This run uses the ASAP7 PDK with modified .lib files. The gates' delay, capacitance and power values were changed, so the results differ from those of the original ASAP7. The other PDK files (.lef, .gds, wire RC) are unchanged.

File: config.mk
export PLATFORM = asap7
export DESIGN_NAME = imem_access_arbiter
export DESIGN_NICKNAME = d
export VERILOG_FILES = /design/src/rtl/imem_arb_pkg.sv /design/src/rtl/imem_rr_arb2.sv /design/src/rtl/imem_access_arbiter.sv
export SDC_FILE = /design/constraint.sdc
export NUM_CORES = 1
export LEC_CHECK = 0
export BUFFER_PORTS_ARGS = -buffer_cell BUFx4_ASAP7_75t_R
export CORE_MARGIN = 1.5
export CORE_UTILIZATION = 53
export CORNER = WC
export DETAILED_ROUTE_END_ITERATION = 6
export PLACE_DENSITY = 0.82
export SLEW_MARGIN = 30
export SYNTH_ARGS = -nofsm -noshare
export SYNTH_HDL_FRONTEND = slang
export SYNTH_HIERARCHICAL = 1
export SYNTH_MINIMUM_KEEP_SIZE = 0
export SYNTH_SLANG_ARGS = --single-unit
export WC_NLDM_LIB_FILES = /design/modified/asap7sc7p5t_AO_RVT_SS_nldm_211120.lib /design/modified/asap7sc7p5t_INVBUF_RVT_SS_nldm_220122.lib /design/modified/asap7sc7p5t_OA_RVT_SS_nldm_211120.lib /design/modified/asap7sc7p5t_SIMPLE_RVT_SS_nldm_211120.lib /design/modified/asap7sc7p5t_SEQ_RVT_SS_nldm_220123.lib
File: constraint.sdc
# times in ps, capacitances in fF
create_clock -name clk_i -period 510 [get_ports clk_i]
set_input_delay 25.5 -clock clk_i [delete_from_list [all_inputs] [get_ports clk_i]]
set_output_delay 25.5 -clock clk_i [all_outputs]
set_load 2 [all_outputs]
File: src/rtl/imem_arb_pkg.sv
// Shared types and helpers for the instruction-ROM access arbiter.
package imem_arb_pkg;

   typedef enum logic [1:0] {
      IDLE   = 2'd0,
      ACCESS = 2'd1,
      RESP   = 2'd2
   } arb_state_t;

   typedef enum logic {
      REQ_F = 1'b0,
      REQ_D = 1'b1
   } req_id_t;

   // addi x0,x0,0
   localparam logic [31:0] NOP_WORD = 32'h0000_0013;

   // Misaligned, or word index past the end of the ROM. The full 30-bit index is compared, so
   // high addresses never alias onto low words.
   function automatic logic addr_err(input logic [31:0] addr, input int unsigned depth);
      return (addr[1:0] != 2'b00) || ({2'b00, addr[31:2]} >= depth);
   endfunction

endpackage

File: src/rtl/imem_rr_arb2.sv
// Two-way picker: round-robin on ties, or fixed F-first when fixed_i is set.
// Bit 0 is the fetch requester, bit 1 the debug requester.
module imem_rr_arb2
   import imem_arb_pkg::*;
(
   input  logic [1:0] req_i,
   input  req_id_t    last_i,
   input  logic       fixed_i,
   output logic [1:0] gnt_o
);

   // On a tie, favour the requester that did not win last time unless priority is fixed.
   always_comb begin
      gnt_o = 2'b00;
      unique case (req_i)
         2'b01:   gnt_o = 2'b01;
         2'b10:   gnt_o = 2'b10;
         2'b11: begin
            if (fixed_i || (last_i == REQ_D)) gnt_o = 2'b01;
            else                              gnt_o = 2'b10;
         end
         default: gnt_o = 2'b00;
      endcase
   end

endmodule

File: src/rtl/imem_access_arbiter.sv
// Shares the instruction ROM read port between CPU fetch (F) and debug (D).
// One access takes three cycles: grant in IDLE, ROM read in ACCESS, response pulse in RESP.
module imem_access_arbiter
   import imem_arb_pkg::*;
#(
   parameter int unsigned Depth     = 51,
   parameter bit          FixedPrio = 1'b0,
   parameter logic [31:0] NopWord   = NOP_WORD
) (
   input  logic        clk_i,
   input  logic        rst_ni,
   input  logic        f_req_i,
   input  logic [31:0] f_addr_i,
   output logic        f_gnt_o,
   output logic        f_rvalid_o,
   output logic        f_err_o,
   input  logic        d_req_i,
   input  logic [31:0] d_addr_i,
   output logic        d_gnt_o,
   output logic        d_rvalid_o,
   output logic        d_err_o,
   output logic [31:0] rdata_o,
   output logic [31:0] mem_addr_o,
   input  logic [31:0] mem_rdata_i,
   output logic        busy_o
);

   arb_state_t  state_q;
   req_id_t     winner_q;
   req_id_t     last_q;
   logic [31:0] addr_q;
   logic        err_pend_q;
   logic [31:0] rdata_q;
   logic        err_q;
   logic [31:0] mem_addr_q;

   logic [1:0]  pick;
   logic [1:0]  grant;
   logic [31:0] req_addr;
   logic        resp_f;
   logic        resp_d;

   imem_rr_arb2 u_arb (
      .req_i   ({d_req_i, f_req_i}),
      .last_i  (last_q),
      .fixed_i (FixedPrio),
      .gnt_o   (pick)
   );

   // Grants are only issued from IDLE; the winner's address is the one latched.
   always_comb begin
      grant    = (state_q == IDLE) ? pick : 2'b00;
      req_addr = grant[1] ? d_addr_i : f_addr_i;
   end

   // Single FSM register block: latches the winner, performs the ROM read, emits the response.
   always_ff @(posedge clk_i or negedge rst_ni) begin
      if (!rst_ni) begin
         state_q    <= IDLE;
         winner_q   <= REQ_F;
         last_q     <= REQ_D;
         addr_q     <= 32'h0;
         err_pend_q <= 1'b0;
         rdata_q    <= 32'h0;
         err_q      <= 1'b0;
         mem_addr_q <= 32'h0;
      end else begin
         unique case (state_q)
            IDLE: begin
               if (grant != 2'b00) begin
                  winner_q   <= grant[1] ? REQ_D : REQ_F;
                  last_q     <= grant[1] ? REQ_D : REQ_F;
                  addr_q     <= req_addr;
                  err_pend_q <= addr_err(req_addr, Depth);
                  state_q    <= ACCESS;
               end
            end
            ACCESS: begin
               if (err_pend_q) begin
                  rdata_q <= NopWord;
                  err_q   <= 1'b1;
               end else begin
                  rdata_q    <= mem_rdata_i;
                  err_q      <= 1'b0;
                  mem_addr_q <= addr_q;
               end
               state_q <= RESP;
            end
            RESP: begin
               state_q <= IDLE;
            end
            default: begin
               state_q <= IDLE;
            end
         endcase
      end
   end

   // Output decode; an erroring access leaves the ROM address where it was.
   always_comb begin
      resp_f     = (state_q == RESP) && (winner_q == REQ_F);
      resp_d     = (state_q == RESP) && (winner_q == REQ_D);
      f_gnt_o    = grant[0];
      d_gnt_o    = grant[1];
      f_rvalid_o = resp_f;
      d_rvalid_o = resp_d;
      f_err_o    = resp_f & err_q;
      d_err_o    = resp_d & err_q;
      rdata_o    = rdata_q;
      busy_o     = (state_q != IDLE);
      mem_addr_o = ((state_q == ACCESS) && !err_pend_q) ? addr_q : mem_addr_q;
   end

endmodule

File: asap7_excerpts/config.mk
# From asap7/config.mk (excerpt)
# The design's config.mk overrides what is set with ?=.
export DONT_USE_CELLS          = *x1p*_ASAP7* *xp*_ASAP7*
export DONT_USE_CELLS          += SDF* ICG*
export MIN_ROUTING_LAYER       ?= M2
export MIN_CLK_ROUTING_LAYER   ?= M4
export MAX_ROUTING_LAYER       ?= M7
File: asap7_excerpts/tech.lef
# From asap7/lef/asap7_tech_1x_201209.lef (excerpt)
LAYER M2
  TYPE ROUTING ;
  DIRECTION HORIZONTAL ;
  WIDTH 0.018 ;
  PITCH 0.045 0.036 ;
END M2
LAYER M3
  TYPE ROUTING ;
  DIRECTION VERTICAL ;
  PITCH 0.036 ;
  WIDTH 0.018 ;
END M3
LAYER M4
  TYPE ROUTING ;
  DIRECTION HORIZONTAL ;
  PITCH 0.048 ;
  WIDTH 0.024 ;
END M4
LAYER M5
  TYPE ROUTING ;
  DIRECTION VERTICAL ;
  PITCH 0.048 ;
  WIDTH 0.024 ;
END M5
LAYER M6
  TYPE ROUTING ;
  DIRECTION HORIZONTAL ;
  PITCH 0.064 ;
  WIDTH 0.032 ;
END M6
LAYER M7
  TYPE ROUTING ;
  DIRECTION VERTICAL ;
  PITCH 0.064 ;
  WIDTH 0.032 ;
  TYPE ROUTING ;
  DIRECTION VERTICAL ;
END M7
# From asap7/lef/asap7sc7p5t_28_R_1x_220121a.lef (excerpt)
SITE asap7sc7p5t
  CLASS CORE ;
  SIZE 0.054 BY 0.270 ;
END asap7sc7p5t
File: asap7_excerpts/setRC.tcl
# From asap7/setRC.tcl (excerpt)
# Resistance in kohm and capacitance in fF, per um of wire. Final timing uses extracted values instead.
set_layer_rc -layer M2 -resistance 4.62311E-02 -capacitance 1.84542E-01
set_layer_rc -layer M3 -resistance 3.63251E-02 -capacitance 1.53955E-01
set_layer_rc -layer M4 -resistance 2.03083E-02 -capacitance 1.89434E-01
set_layer_rc -layer M5 -resistance 1.93005E-02 -capacitance 1.71593E-01
set_layer_rc -layer M6 -resistance 1.18619E-02 -capacitance 1.76146E-01
set_layer_rc -layer M7 -resistance 1.25311E-02 -capacitance 1.47030E-01
set_wire_rc -signal -resistance 3.23151E-02 -capacitance 1.73323E-01
set_wire_rc -clock -resistance 5.13971E-02 -capacitance 1.44549E-01
File: asap7_excerpts/modified/cells.lib
/* modified .lib: these are not the original PDK's values */
/* Excerpt of the modified library that the flow read. It holds, for a selection of cell families,
   the type with the most instances after synthesis of the first run. It also covers part of the
   worst setup path after layout of the first run. Some of that path's arcs have their delay table,
   with only the index points near the path's slews and loads. Where several tables fit an arc's
   edges, the slowest sets its delay; tables that set no delay on this path are left out. The other
   tables are samples, cut to their first index points. All files have the units and conditions of
   the first. Other cells, attributes and tables are omitted. */
/* /design/modified/asap7sc7p5t_AO_RVT_SS_nldm_211120.lib (modified) */
library (asap7sc7p5t_AO_RVT_SS_nldm_211120) {
  delay_model : table_lookup;
  capacitive_load_unit (1,ff);
  leakage_power_unit : "1pW";
  time_unit : "1ps";
  voltage_unit : "1V";
  nom_voltage : 0.63;
  lu_table_template (delay_template_7x7_x1) {
    variable_1 : input_net_transition;
    variable_2 : total_output_net_capacitance;
  }
  power_lut_template (power_template_7x7_x1) {
    variable_1 : input_transition_time;
    variable_2 : total_output_net_capacitance;
  }
  cell (AOI21x1_ASAP7_75t_R) {
    area : 0.11664;
    leakage_power () {
      value : 1266.14;
    }
    pin (Y) {
      direction : output;
      function : "(!A1 * !B) + (!A2 * !B)";
      timing () {
        related_pin : "B";
        timing_sense : negative_unate;
        timing_type : combinational;
        when : "(A1 * !A2)";
        cell_fall (delay_template_7x7_x1) {
          index_1 ("20, 40");
          index_2 ("0.72, 1.44");
          values ( \
            "11.2348, 13.6862", \
            "15.1408, 18.4267" \
          );
        }
      }
      internal_power () {
        related_pin : "B";
        when : "(!A1 * !A2)";
        rise_power (power_template_7x7_x1) {
          index_1 ("5, 10, 20");
          index_2 ("0.36, 0.72, 1.44");
          values ( \
            "0.170554, 0.172643, 0.174674", \
            "0.167615, 0.168722, 0.171597", \
            "0.164223, 0.165313, 0.166583" \
          );
        }
      }
    }
    pin (A1) {
      direction : input;
      capacitance : 1.02945;
      rise_capacitance : 1.02081;
      fall_capacitance : 1.02945;
    }
    pin (A2) {
      direction : input;
      capacitance : 0.885352;
      rise_capacitance : 0.885352;
      fall_capacitance : 0.883103;
    }
    pin (B) {
      direction : input;
      capacitance : 1.06635;
      rise_capacitance : 1.06635;
      fall_capacitance : 1.06424;
    }
  }
}
/* /design/modified/asap7sc7p5t_INVBUF_RVT_SS_nldm_220122.lib (modified) */
library (asap7sc7p5t_INVBUF_RVT_SS_nldm_211120) {
  lu_table_template (delay_template_7x7_x1) {
    variable_1 : input_net_transition;
    variable_2 : total_output_net_capacitance;
  }
  cell (BUFx2_ASAP7_75t_R) {
    area : 0.0729;
    leakage_power () {
      value : 1263.55;
    }
    pin (Y) {
      direction : output;
      function : "A";
    }
    pin (A) {
      direction : input;
      capacitance : 0.41533;
      rise_capacitance : 0.41533;
      fall_capacitance : 0.415227;
    }
  }
  cell (BUFx6f_ASAP7_75t_R) {
    area : 0.1458;
    pin (Y) {
      direction : output;
      function : "A";
      timing () {
        related_pin : "A";
        timing_sense : positive_unate;
        timing_type : combinational;
        cell_rise (delay_template_7x7_x1) {
          index_1 ("80, 160");
          index_2 ("5.76, 11.52, 23.04");
          values ( \
            "42.6777, 49.0534, 60.9051", \
            "55.1475, 61.7165, 73.6058" \
          );
        }
      }
    }
    pin (A) {
      direction : input;
      capacitance : 0.917777;
      rise_capacitance : 0.917777;
      fall_capacitance : 0.916776;
    }
  }
  cell (INVx1_ASAP7_75t_R) {
    area : 0.04374;
    leakage_power () {
      value : 594.013;
    }
    pin (Y) {
      direction : output;
      function : "!A";
      timing () {
        related_pin : "A";
        timing_sense : negative_unate;
        timing_type : combinational;
        cell_rise (delay_template_7x7_x1) {
          index_1 ("40, 80");
          index_2 ("0.72, 1.44");
          values ( \
            "22.9912, 30.5819", \
            "30.4721, 41.0417" \
          );
        }
      }
    }
    pin (A) {
      direction : input;
      capacitance : 0.480376;
      rise_capacitance : 0.480376;
      fall_capacitance : 0.479833;
    }
  }
}
/* /design/modified/asap7sc7p5t_OA_RVT_SS_nldm_211120.lib (modified) */
library (asap7sc7p5t_OA_RVT_SS_nldm_211120) {
  lu_table_template (delay_template_7x7_x1) {
    variable_1 : input_net_transition;
    variable_2 : total_output_net_capacitance;
  }
  cell (OA21x2_ASAP7_75t_R) {
    area : 0.10206;
    leakage_power () {
      value : 1397.58;
    }
    pin (Y) {
      direction : output;
      function : "(A1 * B) + (A2 * B)";
      timing () {
        related_pin : "A1";
        timing_sense : positive_unate;
        timing_type : combinational;
        cell_rise (delay_template_7x7_x1) {
          index_1 ("5, 10");
          index_2 ("1.44, 2.88");
          values ( \
            "22.346, 26.6396", \
            "23.479, 27.7786" \
          );
        }
      }
    }
    pin (A1) {
      direction : input;
      capacitance : 0.436054;
      rise_capacitance : 0.432081;
      fall_capacitance : 0.436054;
    }
    pin (A2) {
      direction : input;
      capacitance : 0.461485;
      rise_capacitance : 0.461485;
      fall_capacitance : 0.460823;
    }
    pin (B) {
      direction : input;
      capacitance : 0.451867;
      rise_capacitance : 0.451867;
      fall_capacitance : 0.446715;
    }
  }
}
/* /design/modified/asap7sc7p5t_SIMPLE_RVT_SS_nldm_211120.lib (modified) */
library (asap7sc7p5t_SIMPLE_RVT_SS_nldm_211120) {
  lu_table_template (delay_template_7x7_x1) {
    variable_1 : input_net_transition;
    variable_2 : total_output_net_capacitance;
  }
  power_lut_template (power_template_7x7_x1) {
    variable_1 : input_transition_time;
    variable_2 : total_output_net_capacitance;
  }
  cell (AND3x1_ASAP7_75t_R) {
    area : 0.08748;
    leakage_power () {
      value : 1085.62;
    }
    pin (Y) {
      direction : output;
      function : "(A * B * C)";
      timing () {
        related_pin : "C";
        timing_sense : positive_unate;
        timing_type : combinational;
        cell_rise (delay_template_7x7_x1) {
          index_1 ("10, 20, 40");
          index_2 ("1.44, 2.88, 5.76");
          values ( \
            "44.9925, 56.1615, 76.8333", \
            "47.2281, 58.3924, 79.0787", \
            "51.3681, 62.5095, 83.1985" \
          );
        }
      }
      internal_power () {
        related_pin : "C";
        rise_power (power_template_7x7_x1) {
          index_1 ("5, 10");
          index_2 ("0.72, 1.44, 2.88");
          values ( \
            "0.106618, 0.11058, 0.114653", \
            "0.104073, 0.107947, 0.112017" \
          );
        }
      }
    }
    pin (A) {
      direction : input;
      capacitance : 0.526721;
      rise_capacitance : 0.525164;
      fall_capacitance : 0.526721;
    }
    pin (B) {
      direction : input;
      capacitance : 0.490688;
      rise_capacitance : 0.490688;
      fall_capacitance : 0.481905;
    }
    pin (C) {
      direction : input;
      capacitance : 0.489929;
      rise_capacitance : 0.489929;
      fall_capacitance : 0.479449;
    }
  }
  cell (NAND2x1_ASAP7_75t_R) {
    area : 0.08748;
    leakage_power () {
      value : 1070.89;
    }
    pin (Y) {
      direction : output;
      function : "(!A) + (!B)";
      timing () {
        related_pin : "B";
        timing_sense : negative_unate;
        timing_type : combinational;
        cell_fall (delay_template_7x7_x1) {
          index_1 ("10, 20, 40");
          index_2 ("0.72, 1.44, 2.88, 5.76");
          values ( \
            "11.5516, 15.029, 21.893, 35.5616", \
            "14.7445, 18.7069, 25.5665, 39.2329", \
            "19.032, 24.4732, 33.0391, 47.0142" \
          );
        }
      }
    }
    pin (A) {
      direction : input;
      capacitance : 0.832409;
      rise_capacitance : 0.832409;
      fall_capacitance : 0.803178;
    }
    pin (B) {
      direction : input;
      capacitance : 0.832;
      rise_capacitance : 0.831917;
      fall_capacitance : 0.832;
    }
  }
  cell (NOR2x1_ASAP7_75t_R) {
    area : 0.08748;
    leakage_power () {
      value : 716.841;
    }
    pin (Y) {
      direction : output;
      function : "(!A * !B)";
      timing () {
        related_pin : "A";
        timing_sense : negative_unate;
        timing_type : combinational;
        cell_rise (delay_template_7x7_x1) {
          index_1 ("5, 10");
          index_2 ("0.72, 1.44, 2.88");
          values ( \
            "14.6419, 19.5245, 29.1832", \
            "16.3556, 21.2745, 30.9728" \
          );
        }
      }
    }
    pin (A) {
      direction : input;
      capacitance : 0.714556;
      rise_capacitance : 0.69395;
      fall_capacitance : 0.714556;
    }
    pin (B) {
      direction : input;
      capacitance : 0.726297;
      rise_capacitance : 0.726297;
      fall_capacitance : 0.724988;
    }
  }
  cell (OR3x1_ASAP7_75t_R) {
    area : 0.08748;
    leakage_power () {
      value : 985.427;
    }
    pin (Y) {
      direction : output;
      function : "(A) + (B) + (C)";
      timing () {
        related_pin : "A";
        timing_sense : positive_unate;
        timing_type : combinational;
        cell_rise (delay_template_7x7_x1) {
          index_1 ("5, 10, 20");
          index_2 ("0.72, 1.44, 2.88");
          values ( \
            "16.5557, 20.7498, 28.7867", \
            "18.0566, 22.2713, 30.346", \
            "21.0497, 25.2421, 33.2251" \
          );
        }
      }
    }
    pin (A) {
      direction : input;
      capacitance : 0.389917;
      rise_capacitance : 0.389917;
      fall_capacitance : 0.389392;
    }
    pin (B) {
      direction : input;
      capacitance : 0.362741;
      rise_capacitance : 0.358059;
      fall_capacitance : 0.362741;
    }
    pin (C) {
      direction : input;
      capacitance : 0.363111;
      rise_capacitance : 0.356768;
      fall_capacitance : 0.363111;
    }
  }
  cell (TIEHIx1_ASAP7_75t_R) {
    area : 0.04374;
    leakage_power () {
      value : 0.902816;
    }
    pin (H) {
      direction : output;
      function : "1";
    }
  }
}
/* /design/modified/asap7sc7p5t_SEQ_RVT_SS_nldm_220123.lib (modified) */
library (asap7sc7p5t_SEQ_RVT_SS_nldm_220123) {
  lu_table_template (delay_template_7x7) {
    variable_1 : input_net_transition;
    variable_2 : total_output_net_capacitance;
  }
  power_lut_template (passive_power_template_7x1) {
    variable_1 : input_transition_time;
  }
  cell (DFFASRHQNx1_ASAP7_75t_R) {
    area : 0.37908;
    leakage_power () {
      value : 4204.61;
    }
    pin (QN) {
      direction : output;
      function : "IQN";
      timing () {
        related_pin : "CLK";
        timing_sense : non_unate;
        timing_type : rising_edge;
        cell_fall (delay_template_7x7) {
          index_1 ("20, 40");
          index_2 ("0.72, 1.44");
          values ( \
            "91.0317, 100.943", \
            "98.3514, 108.262" \
          );
        }
      }
    }
    pin (CLK) {
      direction : input;
      capacitance : 0.338506;
      rise_capacitance : 0.338506;
      fall_capacitance : 0.338049;
      internal_power () {
        when : "(!D * !RESETN * !SETN * !QN)";
        rise_power (passive_power_template_7x1) {
          index_1 ("5, 10, 20");
          values ( \
            "0.193164, 0.191733, 0.189467" \
          );
        }
      }
    }
    pin (D) {
      direction : input;
      capacitance : 0.411693;
      rise_capacitance : 0.411693;
      fall_capacitance : 0.406921;
    }
    pin (RESETN) {
      direction : input;
      capacitance : 0.54914;
      rise_capacitance : 0.54914;
      fall_capacitance : 0.546831;
    }
    pin (SETN) {
      direction : input;
      capacitance : 0.8006;
      rise_capacitance : 0.8006;
      fall_capacitance : 0.800202;
    }
    ff (IQN,IQNN) {
      clear : "!SETN";
      clocked_on : "CLK";
      next_state : "!D";
      preset : "!RESETN";
    }
  }
}
Results with the modified .lib:
# ---- Use of the excerpt's cells after synthesis of the first run
# cell_type count area_um2
set synth_cells_by_type {}
lappend synth_cells_by_type {DFFASRHQNx1 102 38.666}
lappend synth_cells_by_type {AND3x1 64 5.599}
lappend synth_cells_by_type {INVx1 52 2.274}
lappend synth_cells_by_type {AOI21x1 43 5.016}
lappend synth_cells_by_type {BUFx2 31 2.260}
lappend synth_cells_by_type {OA21x2 29 2.960}
lappend synth_cells_by_type {NOR2x1 22 1.925}
lappend synth_cells_by_type {NAND2x1 14 1.225}
lappend synth_cells_by_type {OR3x1 9 0.787}
lappend synth_cells_by_type {BUFx6f 2 0.292}
lappend synth_cells_by_type {TIEHIx1 1 0.044}
lappend synth_cells_by_type {{other types (18)} 100 10.979}
lappend synth_cells_by_type {total 469 72.025}

# ---- Slew, load and delay along the final worst setup path of the first run
# Extracted parasitics: loads include the wires, and delays are computed at the effective capacitance, not at the whole load.
dict set report layout_launch {
  path_type {register -> output}
  launch_clk_at_ps 82.4
}
# cell_type pins edges wire_delay_in_ps input_slew_ps load_fF arc_delay_ps t_out_ps
set layout_path_arcs {}
lappend layout_path_arcs {DFFASRHQNx1 {CLK -> QN} {rise -> fall} 0.0 31.9 1.20 101.9 184.4}
lappend layout_path_arcs {INVx1 {A -> Y} {fall -> rise} 0.1 43.5 0.92 25.8 210.3}
lappend layout_path_arcs {NAND2x1 {B -> Y} {rise -> fall} 0.1 29.6 2.05 24.6 235.0}
lappend layout_path_arcs {INVx3 {A -> Y} {fall -> rise} 0.3 32.0 15.91 54.7 289.9}
lappend layout_path_arcs {BUFx6f {A -> Y} {rise -> rise} 1.2 96.3 8.16 47.3 338.4}
lappend layout_path_arcs {AND3x1 {C -> Y} {rise -> rise} 0.9 27.2 1.51 49.2 388.5}
lappend layout_path_arcs {AOI21x1 {B -> Y} {rise -> fall} 0.2 34.5 1.07 15.5 404.2}
lappend layout_path_arcs {BUFx4 {A -> Y} {fall -> fall} 0.1 24.1 2.50 42.4 446.6}
dict set report layout_capture {
  arrival_ps 447.0
  required_time_ps 484.5
  slack_ps 37.5
}

Results with the modified .lib:
==> impl_metrics.json, run 1 <==
{
  "yosysTopAreaCellShare_pct": 53.68,
  "slew-limit-headroom_pct": 64.43,
  "timing.setup.critical_path_class": "reg -> out",
  "timing.critical_path.cells": "INVx1 -> NAND2x1 -> INVx3 -> BUFx6f -> AND3x1 -> AOI21x1 -> BUFx4",
  "resized_gates_after_cts": 0,
  "fin_crit_sh_pct": 92.65,
  "critPathRequiredTime_ps": 485,
  "finalWorstPathRequiredPeriod_ps": 472.5,
  "flow.area_growth_from_synthesis_pct": 47.71,
  "cp_max_stage_cell": "DFFASRHQNx1_ASAP7_75t_R",
  "routed_wl_um": 2000,
  "postSynth.asyncResetShare_pct": 100.0,
  "global_route_wire_length_before_repair_um": 3091,
  "rsz0062_at_grt": "no",
  "clkTransAtPathRegs_ps": 32,
  "reg2regPathDepth": 8,
  "finalMaxSlewViolations": 0,
  "synth-seq-cells": 102,
  "io_pins": 171,
  "critPathCaptureType": "primary output",
  "crit_fanout": 22,
  "worst-endpoint-arrival_ps": 447,
  "final_layout_size_suffix_gt1_share_pct": 43.87,
  "first_global_vias": 5974,
  "firstDrtPassIters": 4,
  "drtAntennaViolNets": 0,
  "routabilityCongestion": 0.5925,
  "timing.critical_path.max_delay_family": "buffers and inverters",
  "most-common-layout-cells": "179 x BUFx4_ASAP7_75t_R, 129 x BUFx2_ASAP7_75t_R, 102 x DFFASRHQNx1_ASAP7_75t_R, 102 x TIEHIx1_ASAP7_75t_R, 64 x AND3x1_ASAP7_75t_R",
  "finalSetupViolCount": 0,
  "wl_per_cell_um": 2.125,
  "std_cell_rows": 42,
  "ys_seq_area_share_pct": 53.68,
  "synth_top_flop_cell": "DFFASRHQNx1_ASAP7_75t_R",
  "tritoncts_clock_tree": "built",
  "syn_area_per_cell_sq_um": 0.1536,
  "min_path_type": "in -> reg",
  "power.leakage_nw": 910.2,
  "maxClockFrequency_mhz": 2116,
  "cts.htree.levels": 3,
  "timing.critical_path.slowest_cell_delay_ps": 102,
  "route.detailed.vias_per_inst": 6.787,
  "cp_num_buf_inv": 4,
  "drc_viols": 0,
  "clk_root_buffer_cell": "BUFx4_ASAP7_75t_R",
  "buffer_ports.inserted": 170,
  "floorplan.initialDensity_pct": 54.71,
  "worst-path-stages": 7,
  "numClockSinks": 102,
  "die-area_sq_um": 214.8,
  "layout.nets": 956,
  "report.final.hold_viol_count": 0,
  "netlist_area_sq_um": 72.03,
  "post-route-util_pct": 80.81,
  "yosysTopAreaCell": "DFFASRHQNx1_ASAP7_75t_R",
  "floorplan.die.width_um": 14.66,
  "setup.reg_to_reg.worst_slack_ps": 65,
  "detail_route.iter0.violations": 202,
  "post_synth_main_area_contributors": "DFFASRHQNx1_ASAP7_75t_R 54%, AND3x1_ASAP7_75t_R 7.8%, AOI21x1_ASAP7_75t_R 7.0%",
  "hpwlAfterDp_um": 1403,
  "route.vias.total": 6387,
  "irDropWorstVdd_mv": 2.276,
  "clk_latency_ps": 83,
  "worst_setup_path_start_kind": "flip-flop",
  "grt_start_max_net_pins": 78,
  "synthCells": 469,
  "finClkSkew_ps": 4.789,
  "cap_viol_max_count": 0,
  "placeableCoreArea_sq_um": 131.7,
  "antenna_cells_inserted": 0,
  "synth_warnings": 33,
  "global_route.overflow_total": 0,
  "fin_hold_ws_ps": 13.76,
  "max_buffers_root_to_sink": 2,
  "netlist-cell-type-count": 29,
  "worst_hold_path.num_cells": 4,
  "cts_buffers": 9,
  "timing_worst_slew_pin_value_ps": 113.8,
  "fp.dieH_um": 14.66,
  "run_status": "completed",
  "power_per_cell_area_nw_per_um2": 6083,
  "layout.cells.most_common": "BUFx4_ASAP7_75t_R",
  "grt.total_usage_pct": 11.27,
  "setup_tns_ps": 0
}
-- per-layer routing --
| layer | global-route usage, % | vias up | part of all wire [%] | wire [um] |
|---|---|---|---|---|
| M1 | - | 2285 | - | - |
| M2 | 23.05 | 3391 | 30 | 608 |
| M3 | 23.49 | 588 | 49 | 984 |
| M4 | 4.113 | 123 | 14 | 275 |
| M5 | 4.536 | 0 | 6.6 | 131 |
| M6 | 0 | 0 | 0 | 0 |
| M7 | 0 | - | 0 | 0 |
-- area by class of cell --
class	instances	area, sq um
Clock buffer	11	1.254
Timing Repair Buffer	316	29.42
Inverter	54	2.435
Sequential cell	102	38.67
Tap cell	84	2.449
Tie cell	103	4.505
Clock inverter	1	0.07290
Fill cell	574	25.27
Multi-Input combinational cell	270	27.59
-- final timing paths --
path | end | from
max in group asynchronous | winner_q | rst_ni
setup / recovery | mem_addr_o[8] | state_q[0]
setup reg to reg | addr_q[6] | last_q
hold / removal | addr_q[21] | f_addr_i[21]
min in group asynchronous | addr_q[23] | rst_ni
hold reg to reg | mem_addr_q[1] | mem_addr_q[1]
-- registers in the layout, summed over array words and instances, names as in the netlist --
name        cells
addr_q         32
mem_addr_q     32
rdata_o        32
state_q         2
err_pend_q      1
err_q           1
last_q          1
winner_q        1
-- report_power, final --
group / internal (W) / switching, W / total, W
Clock: 0.0000293 / 0.0000463 / 0.0000757
Combinational: 0.000185 / 0.000148 / 0.000334
Sequential: 0.000207 / 0.0000305 / 0.000238
-- per-stage QoR --
step	power, W	cells	area, sq um	setup slack [ps]
after floorplan	0.0004558	570	76.44	105.2
after global placement	0.0005203	795	94.33	75.34
after detailed placement	0.0005255	795	94.33	66.06
after CTS	0.0006420	934	104.9	36.11
after global routing	0.0006702	941	106.4	17.99
final	0.0006472	941	106.4	37.48
-- worst min-delay path: cells and delay by family --
| family | cells | cell delay [ps] |
|---|---|---|
| compound gates | 2 | 44 |
| buf+inv | 2 | 55 |
-- kinds of logic (layout without fill, tap and decap cells) --
kind of cell	count (synthesis)	after routing	share of synthesized area, %
buf+inv	95	382	7.895
compound gates	138	138	21.42
flops	102	102	53.68
other cells	2	103	0.1215
simple gates	132	132	16.88
-- synth_stat cells (3+ instances only) --
library cell	n
AND3x1_ASAP7_75t_R	64
OR4x1_ASAP7_75t_R	6
NOR2x1_ASAP7_75t_R	22
AND2x2_ASAP7_75t_R	4
AND4x1_ASAP7_75t_R	3
OR5x1_ASAP7_75t_R	7
INVx1_ASAP7_75t_R	52
OR3x1_ASAP7_75t_R	9
DFFASRHQNx1_ASAP7_75t_R	102
AO21x1_ASAP7_75t_R	31
BUFx3_ASAP7_75t_R	7
OA21x2_ASAP7_75t_R	29
NAND2x1_ASAP7_75t_R	14
AO221x1_ASAP7_75t_R	21
OA211x2_ASAP7_75t_R	10
AOI21x1_ASAP7_75t_R	43
BUFx2_ASAP7_75t_R	31
-- timing repair --
| item | CTS | global route |
|---|---|---|
| setup buffers | 2 | 0 |
| setup endpoints to repair | 13 | 0 |
| endpoints found under the hold margin | 139 | 43 |
| hold buffers | 125 | 3 |
Power figures use the tool's default switching activity.
==> run 2: changes to the inputs <==
ABC_AREA = 1   (was unset)
PLACE_DENSITY = 0.88   (was 0.82)
Results with the modified .lib:
==> run 2 against run 1 <==
Effect of this change:
- non-clock buffer count down 19
- highest routed layer unchanged
- maximum frequency down 0.55%
- flip-flop and latch count is the same
- cell area grew 1.0%
- core utilization decreased by 2.5 points
- global-route usage decreased by 0.52 points
- routed wire length fell by 3.0%
- largest power group unchanged
- largest cell class unchanged
- sequential share of layout area down 0.37 points
- hold slack worse by 10 ps
==> impl_metrics.json, run 2 <==
{
  "timing.critical_path.max_delay_family": "buffers and inverters",
  "reg2reg_to": "err_pend_q",
  "synth-seq-cells": 102,
  "routabilityCongestion": 0.5826,
  "io_pins": 171,
  "critPathRequiredTime_ps": 485,
  "synthCells": 505,
  "clk_root_buffer_cell": "BUFx4_ASAP7_75t_R",
  "setup_tns_ps": 0,
  "r2r-start": "last_q",
  "slew-limit-headroom_pct": 58.49,
  "irDropWorstVdd_mv": 2.839,
  "detailroute.wirelength.m3_um": 991,
  "fin_hold_ws_ps": 3.645,
  "global_route_wire_length_before_repair_um": 3081,
  "firstDrtPassIters": 4,
  "power_w": 0.0006063,
  "detail_route.iter0.violations": 114,
  "netlist-cell-type-count": 28,
  "post-route-util_pct": 78.29,
  "rsz0062_at_grt": "no",
  "wirelength_m2_um": 600,
  "final_area_sq_um": 107.5,
  "cts.htree.levels": 3,
  "finalSetupViolCount": 0,
  "reg2regPathDepth": 12,
  "std_cell_rows": 43,
  "tritoncts_clock_tree": "built",
  "buffer_ports.inserted": 170,
  "layout.cells.most_common": "BUFx4_ASAP7_75t_R",
  "route.detailed.vias_per_inst": 6.323,
  "critPathCaptureType": "primary output",
  "endpoint": "d_gnt_o",
  "cp_max_stage_cell": "DFFASRHQNx1_ASAP7_75t_R",
  "hpwlAfterDp_um": 1379,
  "crit_start": "last_q",
  "route.vias.total": 6140,
  "syn_area_per_cell_sq_um": 0.1484,
  "max_buffers_root_to_sink": 2,
  "report.final.hold_viol_count": 0,
  "maxClockFrequency_mhz": 2105,
  "yosysTopAreaCell": "DFFASRHQNx1_ASAP7_75t_R",
  "timing_worst_slew_pin_value_ps": 132.8,
  "clkTransAtPathRegs_ps": 34,
  "worst_setup_path_start_kind": "flip-flop",
  "crit_fanout": 39,
  "timing.critical_path.cells": "INVx1 -> INVx2 -> NAND2x1 -> OAI21x1 -> NAND3x2 -> BUFx6f -> INVx2 -> BUFx4",
  "netlist_area_sq_um": 74.93,
  "grt.total_usage_pct": 10.75,
  "cap_viol_max_count": 0,
  "global_route.overflow_total": 0,
  "finalWorstPathRequiredPeriod_ps": 475.1,
  "synth_warnings": 33,
  "fin_crit_sh_pct": 93.17,
  "most-common-layout-cells": "179 x BUFx4_ASAP7_75t_R, 112 x BUFx2_ASAP7_75t_R, 102 x DFFASRHQNx1_ASAP7_75t_R, 102 x TIEHIx1_ASAP7_75t_R",
  "fillers": 616,
  "worst-endpoint-arrival_ps": 450,
  "antenna_cells_inserted": 0,
  "timing.setup.critical_path_class": "reg -> out",
  "run_status": "completed",
  "synth_most_common_cell": "DFFASRHQNx1_ASAP7_75t_R",
  "drtAntennaViolNets": 0,
  "postSynth.asyncResetShare_pct": 100.0,
  "synth_top_flop_cell": "DFFASRHQNx1_ASAP7_75t_R",
  "grt_start_max_net_pins": 69,
  "cp_num_buf_inv": 5,
  "worst-path-stages": 8,
  "post_synth_main_area_contributors": "DFFASRHQNx1_ASAP7_75t_R 52%, OAI21x1_ASAP7_75t_R 14%, AO21x1_ASAP7_75t_R 6.7%",
  "final_layout_size_suffix_gt1_share_pct": 37.85,
  "wl_per_cell_um": 1.998,
  "floorplan.initialDensity_pct": 54.57,
  "setup.reg_to_reg.worst_slack_ps": 53,
  "routed-wl-m4_um": 221,
  "cts_buffers": 9,
  "ys_seq_area_share_pct": 51.61,
  "timing.critical_path.slowest_cell_delay_ps": 93,
  "die-area_sq_um": 221.7,
  "first_global_vias": 5880,
  "numClockSinks": 102,
  "yosysTopAreaCellShare_pct": 51.61,
  "finClkSkew_ps": 5.808,
  "power_per_cell_area_nw_per_um2": 5640,
  "routed_wl_um": 1940,
  "clk_latency_ps": 86,
  "finalMaxSlewViolations": 0,
  "layout.nets": 981,
  "flow.area_growth_from_synthesis_pct": 43.47,
  "power.leakage_nw": 869.5,
  "fp.dieH_um": 14.89,
  "placeableCoreArea_sq_um": 137.3,
  "most_frequent_cells_after_synthesis": "102 x DFFASRHQNx1_ASAP7_75t_R, 87 x INVx1_ASAP7_75t_R, 87 x OAI21x1_ASAP7_75t_R",
  "placedInstanceArea_sq_um": 97.16,
  "min_path_type": "in -> reg",
  "drc_viols": 0,
  "path_common_cell": "INVx2_ASAP7_75t_R",
  "floorplan.die.width_um": 14.89
}
==> run 2: cell types whose count changed after synthesis, moves of 28 or more <==
cell	previous run	this run
OAI21x1_ASAP7_75t_R	2	87
INVx1_ASAP7_75t_R	52	87
AOI21x1_ASAP7_75t_R	43	4
NOR2x1_ASAP7_75t_R	22	51
AND3x1_ASAP7_75t_R	64	2
AO22x1_ASAP7_75t_R	1	29
==> run 2: worst min-delay path by stage <==
stage                          from          end  cells past startpoint
detailed placement  mem_rdata_i[13]  rdata_o[13]                      2
CTS                    f_addr_i[30]   addr_q[30]                      6
finish                 f_addr_i[30]   addr_q[30]                      6
global route           f_addr_i[17]   addr_q[17]                      6
floorplan                    rst_ni       last_q                      0
global placement    mem_rdata_i[12]  rdata_o[12]                      2
==> run 2: final cells by class <==
| class | instances | area (sq um) | area share, % |
|---|---|---|---|
| clock inverter | 3 | 0.2770 | 0.2577 |
| inverter | 96 | 4.374 | 4.069 |
| multi-input combinational | 271 | 28.56 | 26.57 |
| timing repair buffer | 297 | 27.03 | 25.15 |
| tap | 86 | 2.508 | 2.333 |
| sequential | 102 | 38.67 | 35.97 |
| clock buffer | 12 | 1.531 | 1.424 |
| tie | 104 | 4.549 | 4.232 |
==> run 2: routing by layer <==
metal  track usage, %  share of wire [%]
M2              21.93                 31
M3              22.05                 51
M4              3.651                 11
M5              5.040                6.5
M6                  0                  0
M7                  0                  0
==> run 2: worst reg2reg max path, stage delays in order, from the launching register on <==
cell                     delay (ps)
DFFASRHQNx1_ASAP7_75t_R          93
INVx1_ASAP7_75t_R                29
INVx2_ASAP7_75t_R                21
NAND2x1_ASAP7_75t_R              22
OAI21x1_ASAP7_75t_R              24
NAND3x2_ASAP7_75t_R              35
BUFx6f_ASAP7_75t_R               58
NOR2x1_ASAP7_75t_R               44
OAI21x1_ASAP7_75t_R              17
NOR2x1_ASAP7_75t_R               19
NAND2x1_ASAP7_75t_R              22
NOR3x1_ASAP7_75t_R               26
AOI21x1_ASAP7_75t_R              16
==> run 2: kinds of logic (layout without fill, tap and decap cells) <==
logic type,after synthesis,after routing,share of synthesized area [%]
AOI/OAI and AO/OA,184,184,27.03
other,2,104,0.1168
buffers and inverters,130,408,10.16
and+or+nand+nor,87,87,11.09
DFF,102,102,51.61
==> run 2: metrics by stage <==
stage          instances  setup WS [ps]
3_5_place_dp         841          54.45
4_1_cts              970          3.465
3_3_place_gp         841          67.63
2_1_floorplan        607          94.27
5_1_grt              971          11.53
6_report             971          34.86
==> run 2: repair_timing <==
item,in CTS,in global routing
endpoints found under the setup margin,32,31
hold endpoints to repair,130,0
hold buffers,113,0
setup buffers,1,1
==> run 2: report_power, final <==
| group | switching [W] | internal [W] |
|---|---|---|
| registers | 0.0000240 | 0.000190 |
| clock network | 0.0000513 | 0.0000383 |
| logic | 0.000162 | 0.000140 |
| total | 0.000237 | 0.000368 |
==> run 3: changes to the inputs <==
MAX_ROUTING_LAYER = M5   (was unset)
clock period = 520 ps   (was 510 ps; I/O delays follow)
Results with the modified .lib:
==> run 3 against run 2 <==
Effect of this change:
- combinational power is 2% lower
- total power is 0.53% lower
- core utilization is 0.25 points higher
- critical path depth stayed put
- hold slack better by 3.1 ps
- clock skew is 0.92 ps lower
- via count is 0.20% lower
- global-route usage is 3.4 points higher
- critical endpoint is now mem_addr_o[17]
- critical path type unchanged
- non-clock buffer count is 1 lower
==> impl_metrics.json, run 3 (same netlist as run 2, synthesis figures left out) <==
{
  "run_status": "completed",
  "buffer_ports.inserted": 170,
  "finalMaxSlewViolations": 0,
  "die-area_sq_um": 221.7,
  "route.detailed.vias_per_inst": 6.311,
  "cts.htree.levels": 3,
  "antenna_cells_inserted": 0,
  "worst_hold_path.num_cells": 6,
  "post-place-cells": 840,
  "cp_max_stage_cell": "DFFASRHQNx1_ASAP7_75t_R",
  "wl_per_cell_um": 2.031,
  "std_cell_rows": 43,
  "reg2reg_to": "err_pend_q",
  "placeableCoreArea_sq_um": 137.3,
  "global_route_wire_length_before_repair_um": 3093,
  "tritoncts_clock_tree": "built",
  "layout.nets": 980,
  "irDropWorstVdd_mv": 2.562,
  "flow.area_growth_from_synthesis_pct": 43.94,
  "clk_root_buffer_cell": "BUFx4_ASAP7_75t_R",
  "drtAntennaViolNets": 0,
  "floorplan.initialDensity_pct": 54.57,
  "final_layout_size_suffix_gt1_share_pct": 37.85,
  "timing.critical_path.max_delay_family": "buffers and inverters",
  "finalWorstPathRequiredPeriod_ps": 491.9,
  "rsz0062_at_grt": "no",
  "placedInstanceArea_sq_um": 97.07,
  "timing.critical_path.cells": "INVx2 -> NOR2x1 -> INVx2 -> NOR2x2 -> BUFx4 -> NOR2x1 -> AO21x1 -> BUFx4",
  "clk_latency_ps": 85,
  "critPathCaptureType": "primary output",
  "endpoint": "mem_addr_o[17]",
  "first_global_vias": 5970,
  "report.final.hold_viol_count": 0,
  "routed_wl_um": 1972,
  "crit_fanout": 45,
  "worst-path-stages": 8,
  "hpwlAfterDp_um": 1407,
  "crit_start": "state_q[1]",
  "grt.total_usage_pct": 14.14,
  "detail_route.iter0.violations": 125,
  "critPathRequiredTime_ps": 494,
  "global_route.overflow_total": 0,
  "most-common-layout-cells": "180 x BUFx4_ASAP7_75t_R, 113 x BUFx2_ASAP7_75t_R, 102 x DFFASRHQNx1_ASAP7_75t_R, 102 x TIEHIx1_ASAP7_75t_R",
  "setup.reg_to_reg.worst_slack_ps": 61,
  "worst-endpoint-arrival_ps": 466,
  "layout.cells.most_common": "BUFx4_ASAP7_75t_R",
  "timing_worst_slew_pin_value_ps": 162.2,
  "min_path_type": "in -> reg",
  "maxClockFrequency_mhz": 2033,
  "worst_setup_path_start_kind": "flip-flop",
  "timing.critical_path.slowest_cell_delay_ps": 100,
  "finClkSkew_ps": 4.893,
  "io_pins": 171,
  "reg2regPathDepth": 12,
  "r2r-start": "last_q",
  "stdcell_count": 971,
  "timing.setup.critical_path_class": "reg -> out",
  "route.vias.total": 6128,
  "grt_start_max_net_pins": 69,
  "firstDrtPassIters": 3,
  "fp.dieH_um": 14.89,
  "floorplan.die.width_um": 14.89,
  "routabilityCongestion": 0.6179,
  "final_area_sq_um": 107.8,
  "power_w": 0.0006031,
  "power_per_cell_area_nw_per_um2": 5592,
  "power.leakage_nw": 870.8,
  "fin_crit_sh_pct": 94.60,
  "setup_tns_ps": 0,
  "clkTransAtPathRegs_ps": 37,
  "cts_buffers": 9,
  "post-route-util_pct": 78.55,
  "numClockSinks": 102,
  "max_buffers_root_to_sink": 2,
  "cp_num_buf_inv": 4,
  "cap_viol_max_count": 0,
  "slew-limit-headroom_pct": 49.30,
  "finalSetupViolCount": 0,
  "drc_viols": 0
}
run 3: cell count changes in the layout (fill, tap and decap cells not counted):
cell / previous run / this run
CKINVDCx6p67_ASAP7_75t_R: 0 / 1
BUFx4_ASAP7_75t_R: 179 / 180
BUFx8_ASAP7_75t_R: 3 / 1
INVx4_ASAP7_75t_R: 1 / 0
BUFx2_ASAP7_75t_R: 112 / 113
BUFx10_ASAP7_75t_R: 0 / 1
BUFx3_ASAP7_75t_R: 12 / 10
INVx3_ASAP7_75t_R: 2 / 3
BUFx12f_ASAP7_75t_R: 1 / 2
INVx5_ASAP7_75t_R: 2 / 1
run 3: worst register-to-register path, delay by kind of cell (launching register included):
family / cells / stage delay, ps
compound gates: 3 / 57
buf+inv: 4 / 158
flops: 1 / 94
simple gates: 5 / 124
run 3: cell type report:
class | instances | area, sq um
flip-flops and latches | 102 | 38.67
well taps | 86 | 2.508
clock buffers | 13 | 1.720
repair buffers | 296 | 26.96
clock inverters | 3 | 0.5249
fillers | 623 | 29.45
tie cells | 104 | 4.549
multi-input cells | 271 | 28.56
inverters | 96 | 4.359
run 3: worst min path at each step:
| stage | from | to | slack (ps) |
|---|---|---|---|
| after global placement | mem_rdata_i[23] | rdata_o[23] | 62 |
| after detailed placement | mem_rdata_i[18] | rdata_o[18] | 62 |
| final | f_addr_i[29] | addr_q[29] | 7 |
| after global routing | f_addr_i[29] | addr_q[29] | 2 |
| after floorplan | rst_ni | last_q | -19 |
| after CTS | f_addr_i[19] | addr_q[19] | 4 |
run 3: power by group:
part / total, W / internal [W] / switching, W
registers: 0.000210 / 0.000186 / 0.0000239
logic: 0.000298 / 0.000137 / 0.000160
clock network: 0.0000954 / 0.0000425 / 0.0000528
total: 0.000603 / 0.000365 / 0.000237
run 3: through the flow:
| step | setup slack, ps | hold slack, ps |
|---|---|---|
| floorplan | 104.3 | -19.41 |
| CTS | 27.70 | 4.190 |
| global route | 8.311 | 2.145 |
| finish | 28.09 | 6.740 |
| global placement | 70.56 | 61.87 |
| detailed placement | 64.46 | 62.21 |
run 3: what timing repair did:
item / CTS / global route
setup buffers: 2 / 0
hold endpoints to repair: 130 / 0
setup endpoints to repair: 9 / 2
hold buffers: 113 / 0
run 3: layer usage:
layer | vias up | routed length [um] | global-route usage [%]
M5 | 0 | 133 | 5.040
M1 | 2264 | - | -
M7 | - | 0 | -
M4 | 110 | 209 | 3.458
M6 | 0 | 0 | -
M2 | 3280 | 636 | 22.14
M3 | 474 | 992 | 22.45
